$ cat config.mk
export PLATFORM = ihp-sg13g2
export DESIGN_NAME = dma_mem_responder_flat
export DESIGN_NICKNAME = d
export VERILOG_FILES = /design/src/rtl/dma_mem_pkg.sv /design/src/rtl/dma_mem_responder_if.sv /design/src/rtl/dma_mem_rd_pipe.sv /design/src/rtl/dma_mem_responder.sv /design/src/flat_wrapper.sv
export SDC_FILE = /design/constraint.sdc
export NUM_CORES = 1
export LEC_CHECK = 0
export ABC_CLOCK_PERIOD_IN_PS = 1200
export BUFFER_PORTS_ARGS = -buffer_cell sg13g2_buf_2
export CAP_MARGIN = 20
export CORE_MARGIN = 22
export CORE_UTILIZATION = 54
export DETAILED_ROUTE_END_ITERATION = 10
export HOLD_SLACK_MARGIN = 0.05
export PLACE_DENSITY_LB_ADDON = 0.2
export SLEW_MARGIN = 20
export SYNTH_ARGS = -nofsm -noshare
export SYNTH_HDL_FRONTEND = slang
export SYNTH_HIERARCHICAL = 1
export SYNTH_SLANG_ARGS = --single-unit
$ cat constraint.sdc
create_clock -name clk -period 1.2 [get_ports clk]
set_input_delay 0.06 -clock clk [delete_from_list [all_inputs] [get_ports clk]]
set_output_delay 0.06 -clock clk [all_outputs]
set_load 0.05 [all_outputs]
$ cat src/rtl/dma_mem_pkg.sv
// rtl/dma_mem_pkg.sv - shared DMA memory interface defaults, limits and access decode
package dma_mem_pkg;

    localparam int DEF_ADDR_W     = 4;
    localparam int DEF_DATA_W     = 8;
    localparam int DEF_CNT_W      = 8;
    localparam int DEF_RD_LATENCY = 2;
    localparam int RD_LAT_MIN     = 1;
    localparam int RD_LAT_MAX     = 4;

    typedef enum logic [1:0] {
        ACC_IDLE  = 2'd0,
        ACC_READ  = 2'd1,
        ACC_WRITE = 2'd2
    } acc_kind_e;

    // we_n only matters when the chip is enabled
    function automatic acc_kind_e decode_access(logic ce_n, logic we_n);
        if (ce_n) return ACC_IDLE;
        return we_n ? ACC_READ : ACC_WRITE;
    endfunction

endpackage

$ cat src/rtl/dma_mem_responder_if.sv
// rtl/dma_mem_responder_if.sv - DMA memory bus between initiator and memory responder
interface dma_mem_responder_if
    import dma_mem_pkg::*;
#(
    parameter int ADDR_W = DEF_ADDR_W,
    parameter int DATA_W = DEF_DATA_W
);
    logic              mem_ce_n;
    logic              mem_we_n;
    logic [ADDR_W-1:0] mem_addr;
    logic [DATA_W-1:0] mem_data_in;
    logic [DATA_W-1:0] mem_data_out;
    logic              rd_valid;
    logic              wr_err;

    modport master (
        output mem_ce_n, mem_we_n, mem_addr, mem_data_in,
        input  mem_data_out, rd_valid, wr_err
    );

    modport slave (
        input  mem_ce_n, mem_we_n, mem_addr, mem_data_in,
        output mem_data_out, rd_valid, wr_err
    );
endinterface

$ cat src/rtl/dma_mem_rd_pipe.sv
// rtl/dma_mem_rd_pipe.sv - fixed-latency {valid,data} read return pipeline
module dma_mem_rd_pipe #(
    parameter int RD_LATENCY = 2,
    parameter int DATA_W     = 8
) (
    input  logic              clk,
    input  logic              rst_n,
    input  logic              in_valid,
    input  logic [DATA_W-1:0] in_data,
    output logic              out_valid,
    output logic [DATA_W-1:0] out_data
);
    logic [RD_LATENCY-1:0] vld;
    logic [DATA_W-1:0]     dat [RD_LATENCY];

    // data stages only load on a valid beat, so the last stage holds the last read value
    always_ff @(posedge clk or negedge rst_n) begin
        if (!rst_n) begin
            vld <= '0;
            for (int i = 0; i < RD_LATENCY; i++) dat[i] <= '0;
        end else begin
            for (int i = RD_LATENCY - 1; i > 0; i--) begin
                vld[i] <= vld[i-1];
                if (vld[i-1]) dat[i] <= dat[i-1];
            end
            vld[0] <= in_valid;
            if (in_valid) dat[0] <= in_data;
        end
    end

    assign out_valid = vld[RD_LATENCY-1];
    assign out_data  = dat[RD_LATENCY-1];
endmodule

$ cat src/rtl/dma_mem_responder.sv
// rtl/dma_mem_responder.sv - register-file memory responder with write protection and access counters
module dma_mem_responder
    import dma_mem_pkg::*;
#(
    parameter int ADDR_W     = DEF_ADDR_W,
    parameter int DATA_W     = DEF_DATA_W,
    parameter int RD_LATENCY = DEF_RD_LATENCY,
    parameter int CNT_W      = DEF_CNT_W
) (
    input  logic                 clk,
    input  logic                 rst_n,
    dma_mem_responder_if.slave   bus,
    input  logic [2**ADDR_W-1:0] wp_mask,
    input  logic                 cnt_clr,
    output logic [CNT_W-1:0]     rd_cnt,
    output logic [CNT_W-1:0]     wr_cnt,
    output logic [CNT_W-1:0]     err_cnt
);
    localparam int DEPTH = 2**ADDR_W;

    if (RD_LATENCY < RD_LAT_MIN || RD_LATENCY > RD_LAT_MAX) begin : g_bad_latency
        $error("dma_mem_responder: RD_LATENCY must be within 1..4");
    end

    acc_kind_e         acc;
    logic              wr_prot;
    logic              do_read;
    logic              do_write;
    logic              do_reject;
    logic [DATA_W-1:0] mem [DEPTH];
    logic              pipe_valid;
    logic [DATA_W-1:0] pipe_data;

    assign acc       = decode_access(bus.mem_ce_n, bus.mem_we_n);
    assign wr_prot   = wp_mask[bus.mem_addr];
    assign do_read   = (acc == ACC_READ);
    assign do_write  = (acc == ACC_WRITE) && !wr_prot;
    assign do_reject = (acc == ACC_WRITE) && wr_prot;

    always_ff @(posedge clk or negedge rst_n) begin
        if (!rst_n) begin
            for (int i = 0; i < DEPTH; i++) mem[i] <= '0;
        end else if (do_write) begin
            mem[bus.mem_addr] <= bus.mem_data_in;
        end
    end

    always_ff @(posedge clk or negedge rst_n) begin
        if (!rst_n) bus.wr_err <= 1'b0;
        else        bus.wr_err <= do_reject;
    end

    // clear wins over any increment in the same cycle; counters stick at all-ones
    always_ff @(posedge clk or negedge rst_n) begin
        if (!rst_n) begin
            rd_cnt  <= '0;
            wr_cnt  <= '0;
            err_cnt <= '0;
        end else if (cnt_clr) begin
            rd_cnt  <= '0;
            wr_cnt  <= '0;
            err_cnt <= '0;
        end else begin
            if (do_read   && !(&rd_cnt))  rd_cnt  <= rd_cnt + 1'b1;
            if (do_write  && !(&wr_cnt))  wr_cnt  <= wr_cnt + 1'b1;
            if (do_reject && !(&err_cnt)) err_cnt <= err_cnt + 1'b1;
        end
    end

    // the read word is taken from pre-edge memory, so earlier writes are visible
    dma_mem_rd_pipe #(
        .RD_LATENCY (RD_LATENCY),
        .DATA_W     (DATA_W)
    ) u_rd_pipe (
        .clk       (clk),
        .rst_n     (rst_n),
        .in_valid  (do_read),
        .in_data   (mem[bus.mem_addr]),
        .out_valid (pipe_valid),
        .out_data  (pipe_data)
    );

    assign bus.rd_valid     = pipe_valid;
    assign bus.mem_data_out = pipe_data;
endmodule
$ cat src/flat_wrapper.sv
// flat-port wrapper written by rule: the top's interface ports become plain ports
module dma_mem_responder_flat import dma_mem_pkg::*;
#(
    parameter int ADDR_W     = DEF_ADDR_W,
    parameter int DATA_W     = DEF_DATA_W,
    parameter int RD_LATENCY = DEF_RD_LATENCY,
    parameter int CNT_W      = DEF_CNT_W
)
  (clk, rst_n, wp_mask, cnt_clr, rd_cnt, wr_cnt, err_cnt, bus_mem_ce_n, bus_mem_we_n, bus_mem_addr, bus_mem_data_in, bus_mem_data_out, bus_rd_valid, bus_wr_err);
  dma_mem_responder_if #(.ADDR_W(ADDR_W), .DATA_W(DATA_W)) bus_i ();
  input  logic clk;
  input  logic rst_n;
  input  logic [2**ADDR_W-1:0] wp_mask;
  input  logic cnt_clr;
  output logic [CNT_W-1:0] rd_cnt;
  output logic [CNT_W-1:0] wr_cnt;
  output logic [CNT_W-1:0] err_cnt;
  input wire logic [$bits(bus_i.mem_ce_n)-1:0] bus_mem_ce_n;
  input wire logic [$bits(bus_i.mem_we_n)-1:0] bus_mem_we_n;
  input wire logic [$bits(bus_i.mem_addr)-1:0] bus_mem_addr;
  input wire logic [$bits(bus_i.mem_data_in)-1:0] bus_mem_data_in;
  output wire logic [$bits(bus_i.mem_data_out)-1:0] bus_mem_data_out;
  output wire logic [$bits(bus_i.rd_valid)-1:0] bus_rd_valid;
  output wire logic [$bits(bus_i.wr_err)-1:0] bus_wr_err;
  assign bus_i.mem_ce_n = bus_mem_ce_n;
  assign bus_i.mem_we_n = bus_mem_we_n;
  assign bus_i.mem_addr = bus_mem_addr;
  assign bus_i.mem_data_in = bus_mem_data_in;
  assign bus_mem_data_out = bus_i.mem_data_out;
  assign bus_rd_valid = bus_i.rd_valid;
  assign bus_wr_err = bus_i.wr_err;
  dma_mem_responder #(.ADDR_W(ADDR_W), .DATA_W(DATA_W), .RD_LATENCY(RD_LATENCY), .CNT_W(CNT_W)) u_core (.clk(clk), .rst_n(rst_n), .bus(bus_i), .wp_mask(wp_mask), .cnt_clr(cnt_clr), .rd_cnt(rd_cnt), .wr_cnt(wr_cnt), .err_cnt(err_cnt));
endmodule
==> impl_metrics.yaml, run 1 <==
layout:
  regArea_sq_mm: 0.00838
  multiInputGateArea_sq_mm: 0.00573
  drive_above_1_share_pct: 22.0
  fin_area_sq_mm: 0.0177
  mostFrequentLayoutCell: "dfrbpq_1"
  final_cell_mix: "dfrbpq_1, mux2_1, buf_2, buf_1, buf_8"
  nFillCells: 1164
  antenna-diode-count: 0
  syn2layout_area_growth_pct: 19.0
  num-nets-final: 774
route:
  ant_nets: 0
  dr_total_vias: 5097
  drt-initial-drc-count: 194
  firstDrtPassIters: 4
  drt-total-wl_um: 25700
  wl_metal3_um: 12300
  vias_per_cell: 6.80
  wl_metal2_um: 13000
  wire_per_inst_um: 34.2
  dr_wl_metal4_um: 358
  post-route-drc-count: 0
setup_path:
  crit_path_end_kind: "flop"
  arrival_ns: 1.33
  critPathKind: "in2reg"
  start_kind: "primary input"
  r2r_start: "u_core/wr_cnt[3]"
  critPathLaunch: "bus_mem_addr[1]"
  cp_max_fo: 8
  critical_path_required_ns: 1.45
global_route:
  first_global_vias: 5634
  grt_busiest_layer: "Metal2"
  grt_use_metal4_pct: 0
  grt_use_total_pct: 7.94
  grt_overflow: 0
  grt_pass1_wl_um: 40600
  grt_max_degree: 17
  antenna_found_initial: 0
  grt_use_metal3_pct: 13.7
  grt_use_metal2_pct: 18.5
place:
  hpwl_um: 19000
  gp_congestion: 0.521
  numPortBuffers: 66
  placed_cell_area_sq_mm: 0.0159
clock_network:
  post_cts_resized: 0
  clock-sinks: 171
  cts_tree: "built"
  path_clk_slew_ns: 0.03
  clock_latency_ns: 0.37
  clk_path_buf_depth: 3
  cts-root-buf: "buf_8"
  htree_levels: 5
  cts_buffers: 49
logic_synthesis:
  synth_seq_cells: 171
  postSynthCellCount: 570
  synth.yosys.warnings: 5
  yosysSeqAreaShare_pct: 56.3
  synth_cell_type_count: 32
  syn_nets: 603
  syn_avg_cell_area_sq_um: 26.1
  synthesis.area_sq_mm: 0.0149
sta:
  finalSetupViolations: 0
  drv_fanout: 1
  tightest_slew_ns: 0.285
  drv_slew: 0
  fmax_mhz: 927
  post-route-period-util_pct: 89.9
  relSlewSlack_pct: 88.6
  grt_setup_unrepaired: "no"
  min_period_ns: 1.08
  hold_violations: 0
  skew_ns: 0.00953
pwr:
  p_sw_share_pct: 16.6
  power_density_mw_per_mm2: 926
  seqPwrFrac_pct: 55.7
  cellInternalPower_mw: 13.7
  p_leak_nw: 729
  vdd_ir_drop_max_v: 0.0148
  p_sw_mw: 2.72
  p_total_mw: 16.4
  p_clk_share_pct: 35.5
  power_frac_comb_pct: 8.8
outcome:
  status: "finished with violations"
  violations: "fanout limit"
floorplan:
  fp.dieArea_sq_mm: 0.0441
  die_w_um: 210
  die_y_um: 210
  num_rows: 43
  num_tap_cells: 0
  start_util_pct: 55.2
  ioPinCount: 67
  core_sq_mm: 0.0269
hold_path:
  hold_path_class: "in2async"
flow_run:
  drv_cap: 0
[final timing paths]
| kind | end | slack, ns | cells after the start |
|---|---|---|---|
| max reg2reg | u_core/wr_cnt[0] | 0.14 | 5 |
| min | u_core/mem[71] | 0.10 | 2 |
| max | u_core/mem[121] | 0.12 | 8 |
| min reg2reg | u_core/u_rd_pipe/vld[1] | 0.29 | 0 |
| max in group asynchronous | u_core/u_rd_pipe/out_data[3] | 0.76 | 3 |
| min in group clk | u_core/u_rd_pipe/dat[12] | 0.13 | 4 |
[what timing repair did]
action | 4_1_cts | 5_1_grt
hold endpoints to repair | 63 | 0
hold buffers | 9 | 0
endpoints found under the setup margin | 0 | 6
setup buffers | 0 | 3
[cell usage after synthesis, drive strengths merged]
library cell	count	area, sq um
o21ai	13	118
a22oi	1	10.8
nand3b	3	38.1
inv	10	54.4
a221oi	1	14.5
a21o	1	12.7
nor2b	11	99.8
nand3	3	27.2
nor3	12	138
dfrbpq	171	8380
nand4	9	98.0
mux4	42	1600
xor2	2	29.0
and3	3	38.1
nor2	16	116
buf	66	720
nand2	9	65.3
a21oi	13	118
and4	4	58.1
xnor2	2	29.0
and2	5	45.4
nor4	3	43.5
mux2	160	2900
or3	5	63.5
nand2b	5	50.8
[registers in the layout (all words and copies together), names as in the netlist]
register	count
u_core/u_rd_pipe/out_data	8
u_core/u_rd_pipe/dat	8
u_core/u_rd_pipe/vld	2
u_core/mem	128
u_core/rd_cnt	8
u_core/err_cnt	8
u_core/wr_cnt	8
u_core/bus.wr_err	1
[cell families after synthesis]
logic type / synth area share [%]
simple gates: 5.93
mux: 30.3
flops: 56.3
buf+inv: 5.21
xor+xnor: 0.390
compound gates: 1.84
[worst max-delay path, stage by stage]
cell and delay, ns:
buf_2 0.10, buf_8 0.10, mux2_1 0.15, mux4_1 0.21, nand2b_1 0.21, nor4_2 0.19, buf_8 0.15, mux2_1 0.16
[stage by stage]
step                      utilization, %  hold slack, ns  setup TNS, ns  setup slack (ns)  std cells
after floorplan                        -           0.157          -1.56           -0.0471        570
after global placement              59.2           0.269         -22.04            -0.221        679
after detailed placement            59.2           0.284         -26.90            -0.257        679
after CTS                           65.6          0.0965              0            0.0706        748
after global routing                65.7          0.0829              0            0.0261        750
final                               65.7           0.105              0             0.121        750
[layer usage]
| layer | part of all wire (%) | vias to the layer above |
|---|---|---|
| Metal1 | - | 2604 |
| Metal2 | 51 | 2436 |
| Metal5 | 0.027 | - |
| Metal4 | 1.4 | 2 |
| Metal3 | 48 | 55 |
[power groups by stage]
stage / Clock (mW) / Sequential [mW] / Combinational (mW)
6_report: 5.81 / 9.11 / 1.44
5_1_grt: 6.14 / 9.18 / 1.55
4_1_cts: 5.88 / 9.12 / 1.45
3_5_place_dp: 0 / 9.18 / 1.43
3_3_place_gp: 0 / 9.16 / 1.40
2_1_floorplan: 0 / 9.09 / 1.07
[layout make-up]
| type | instances | area share (%) |
|---|---|---|
| inverters | 10 | 0.308 |
| flip-flops and latches | 171 | 47.4 |
| multi-input cells | 323 | 32.4 |
| clock inverters | 11 | 0.339 |
| clock buffers | 49 | 8.50 |
| repair buffers | 186 | 11.0 |
Power figures use the tool's default switching activity.
==> run 2, diff against run 1 <==
--- a/config.mk
+++ b/config.mk
@@ -8,7 +8,7 @@
 export ABC_CLOCK_PERIOD_IN_PS = 1200
 export BUFFER_PORTS_ARGS = -buffer_cell sg13g2_buf_2
 export CAP_MARGIN = 20
-export CORE_MARGIN = 22
+export CORE_MARGIN = 20
 export CORE_UTILIZATION = 54
 export DETAILED_ROUTE_END_ITERATION = 10
 export HOLD_SLACK_MARGIN = 0.05
==> impl_metrics.yaml, run 2 (same netlist as run 1, synthesis figures left out) <==
outcome:
  status: "finished with violations"
  violations: "fanout limit"
layout:
  num-nets-final: 781
  drive_above_1_share_pct: 21.7
  nFillCells: 1135
  largest_register_ffs: 128
  utilization_pct: 65.8
  mostFrequentLayoutCell: "dfrbpq_1"
  antenna-diode-count: 0
  syn2layout_area_growth_pct: 19.2
  final_cell_mix: "dfrbpq_1, mux2_1, buf_1, buf_2, buf_8"
  top_register: "u_core/mem"
place:
  numPortBuffers: 66
  hpwl_um: 19400
  dp_slack_ns: -0.282
  gp_congestion: 0.474
global_route:
  grt_max_degree: 17
  grt_use_metal2_pct: 21.4
  grt_pass1_wl_um: 41800
  antenna_found_initial: 0
  grt_use_metal4_pct: 0.265
  grt_use_total_pct: 8.73
  grt_use_metal3_pct: 14.1
  grt_busiest_layer: "Metal2"
  grt_overflow: 0
  first_global_vias: 5768
clock_network:
  clk_path_buf_depth: 3
  cts_tree: "built"
  htree_levels: 5
  clock-sinks: 171
  clock_latency_ns: 0.37
  path_clk_slew_ns: 0.03
  cts_buffers: 49
  cts-root-buf: "buf_8"
floorplan:
  num_rows: 43
  die_y_um: 206
  num_tap_cells: 0
  fp.dieArea_sq_mm: 0.0424
  ioPinCount: 67
  core_sq_mm: 0.0269
  start_util_pct: 55.2
  die_w_um: 206
sta:
  grt_setup_unrepaired: "no"
  drv_slew: 0
  min_period_ns: 1.12
  hold_violations: 0
  post-route-period-util_pct: 93.5
  drv_fanout: 1
  skew_ns: 0.00826
  timing.final.ws_setup_ns: 0.0781
  relSlewSlack_pct: 87.3
  finalSetupViolations: 0
  tightest_slew_ns: 0.318
  fmax_mhz: 891
pwr:
  p_leak_nw: 730
  power_density_mw_per_mm2: 927
  p_sw_mw: 2.77
  seqPwrFrac_pct: 55.6
  p_sw_share_pct: 16.9
  power_frac_comb_pct: 8.8
  p_clk_share_pct: 35.7
  vdd_ir_drop_max_v: 0.0133
  cellInternalPower_mw: 13.7
route:
  dr_total_vias: 5071
  ant_nets: 0
  vias_per_cell: 6.70
  wl_metal2_um: 14400
  wl_metal3_um: 12100
  wire_per_inst_um: 35.7
  post-route-drc-count: 0
  dr_wl_metal4_um: 528
  drt-initial-drc-count: 210
  firstDrtPassIters: 4
  drt-total-wl_um: 27100
setup_path:
  arrival_ns: 1.38
  worstPathCellList: "and4_1 > nand4_1 > nand4_1 > a21oi_1 > mux2_1"
  start_kind: "flop"
  crit_path_end_kind: "flop"
  critPathMostFrequentCell: "nand4_1"
  cp_max_fo: 5
  critPathMaxStageDelay_ns: 0.26
  critPathKind: "reg2reg"
  crit_slowest_cell: "nand4_1"
  critical_path_required_ns: 1.45
hold_path:
  hold_path_class: "in2reg"
flow_run:
  drv_cap: 0
## run 2: power groups by stage
stage | Combinational, mW | Sequential (mW) | Clock, mW
floorplan | 1.07 | 9.09 | 0
global placement | 1.38 | 9.17 | 0
detailed placement | 1.41 | 9.19 | 0
CTS | 1.45 | 9.13 | 5.90
global route | 1.54 | 9.19 | 6.16
finish | 1.44 | 9.13 | 5.86
## run 2: repair_timing
action / CTS / global route
resized for setup: 0 / 0
hold buffers: 10 / 0
pin swaps: 1 / 3
gates cloned: 0 / 0
endpoints found under the hold margin: 68 / 0
endpoints found under the setup margin: 3 / 3
setup buffers: 1 / 0
## run 2: path summary, 6_finish.rpt
check | depth (start not counted) | to | slack, ns | from
setup / recovery | 5 | u_core/wr_cnt[3] | 0.08 | u_core/wr_cnt[3]
hold / removal | 5 | u_core/rd_cnt[1] | 0.12 | bus_mem_ce_n
setup reg to reg | 5 | u_core/wr_cnt[3] | 0.08 | u_core/wr_cnt[3]
hold reg to reg | 0 | u_core/u_rd_pipe/vld[1] | 0.26 | u_core/u_rd_pipe/vld[0]
max in group asynchronous | 4 | u_core/mem[79] | 0.39 | rst_n
min in group asynchronous | 2 | u_core/mem[102] | 0.32 | rst_n
## run 2: critical path, delay by kind of cell, from the launching register on
family	cells	cell delay (ns)
AND/OR/NAND/NOR	3	0.60
multiplexers	1	0.14
flip-flops	1	0.20
AO/OA/AOI/OAI	1	0.05
## run 2: area by class of cell
cell class | count | area [sq um] | share of cell area [%]
repair buffers | 193 | 1980 | 11.2
clock buffers | 49 | 1500 | 8.49
clock inverters | 11 | 59.9 | 0.338
multi-input cells | 323 | 5730 | 32.4
inverters | 10 | 54.4 | 0.307
flip-flops and latches | 171 | 8380 | 47.3
## run 2: stage by stage
step	cell area, sq um	std cells	total power, mW	hold slack (ns)	setup TNS (ns)
3_5_place_dp	16000	686	10.6	0.261	-28.85
3_3_place_gp	16000	686	10.6	0.251	-23.37
2_1_floorplan	15000	570	10.2	0.157	-1.56
4_1_cts	17700	757	16.5	0.110	0
5_1_grt	17700	757	16.9	0.140	0
6_report	17700	757	16.4	0.120	0
## run 2: per-layer routing
metal	vias up	part of all wire, %
Metal2	2384	53
Metal3	62	45
Metal4	0	2.0
Metal5	-	0
Metal1	2625	-
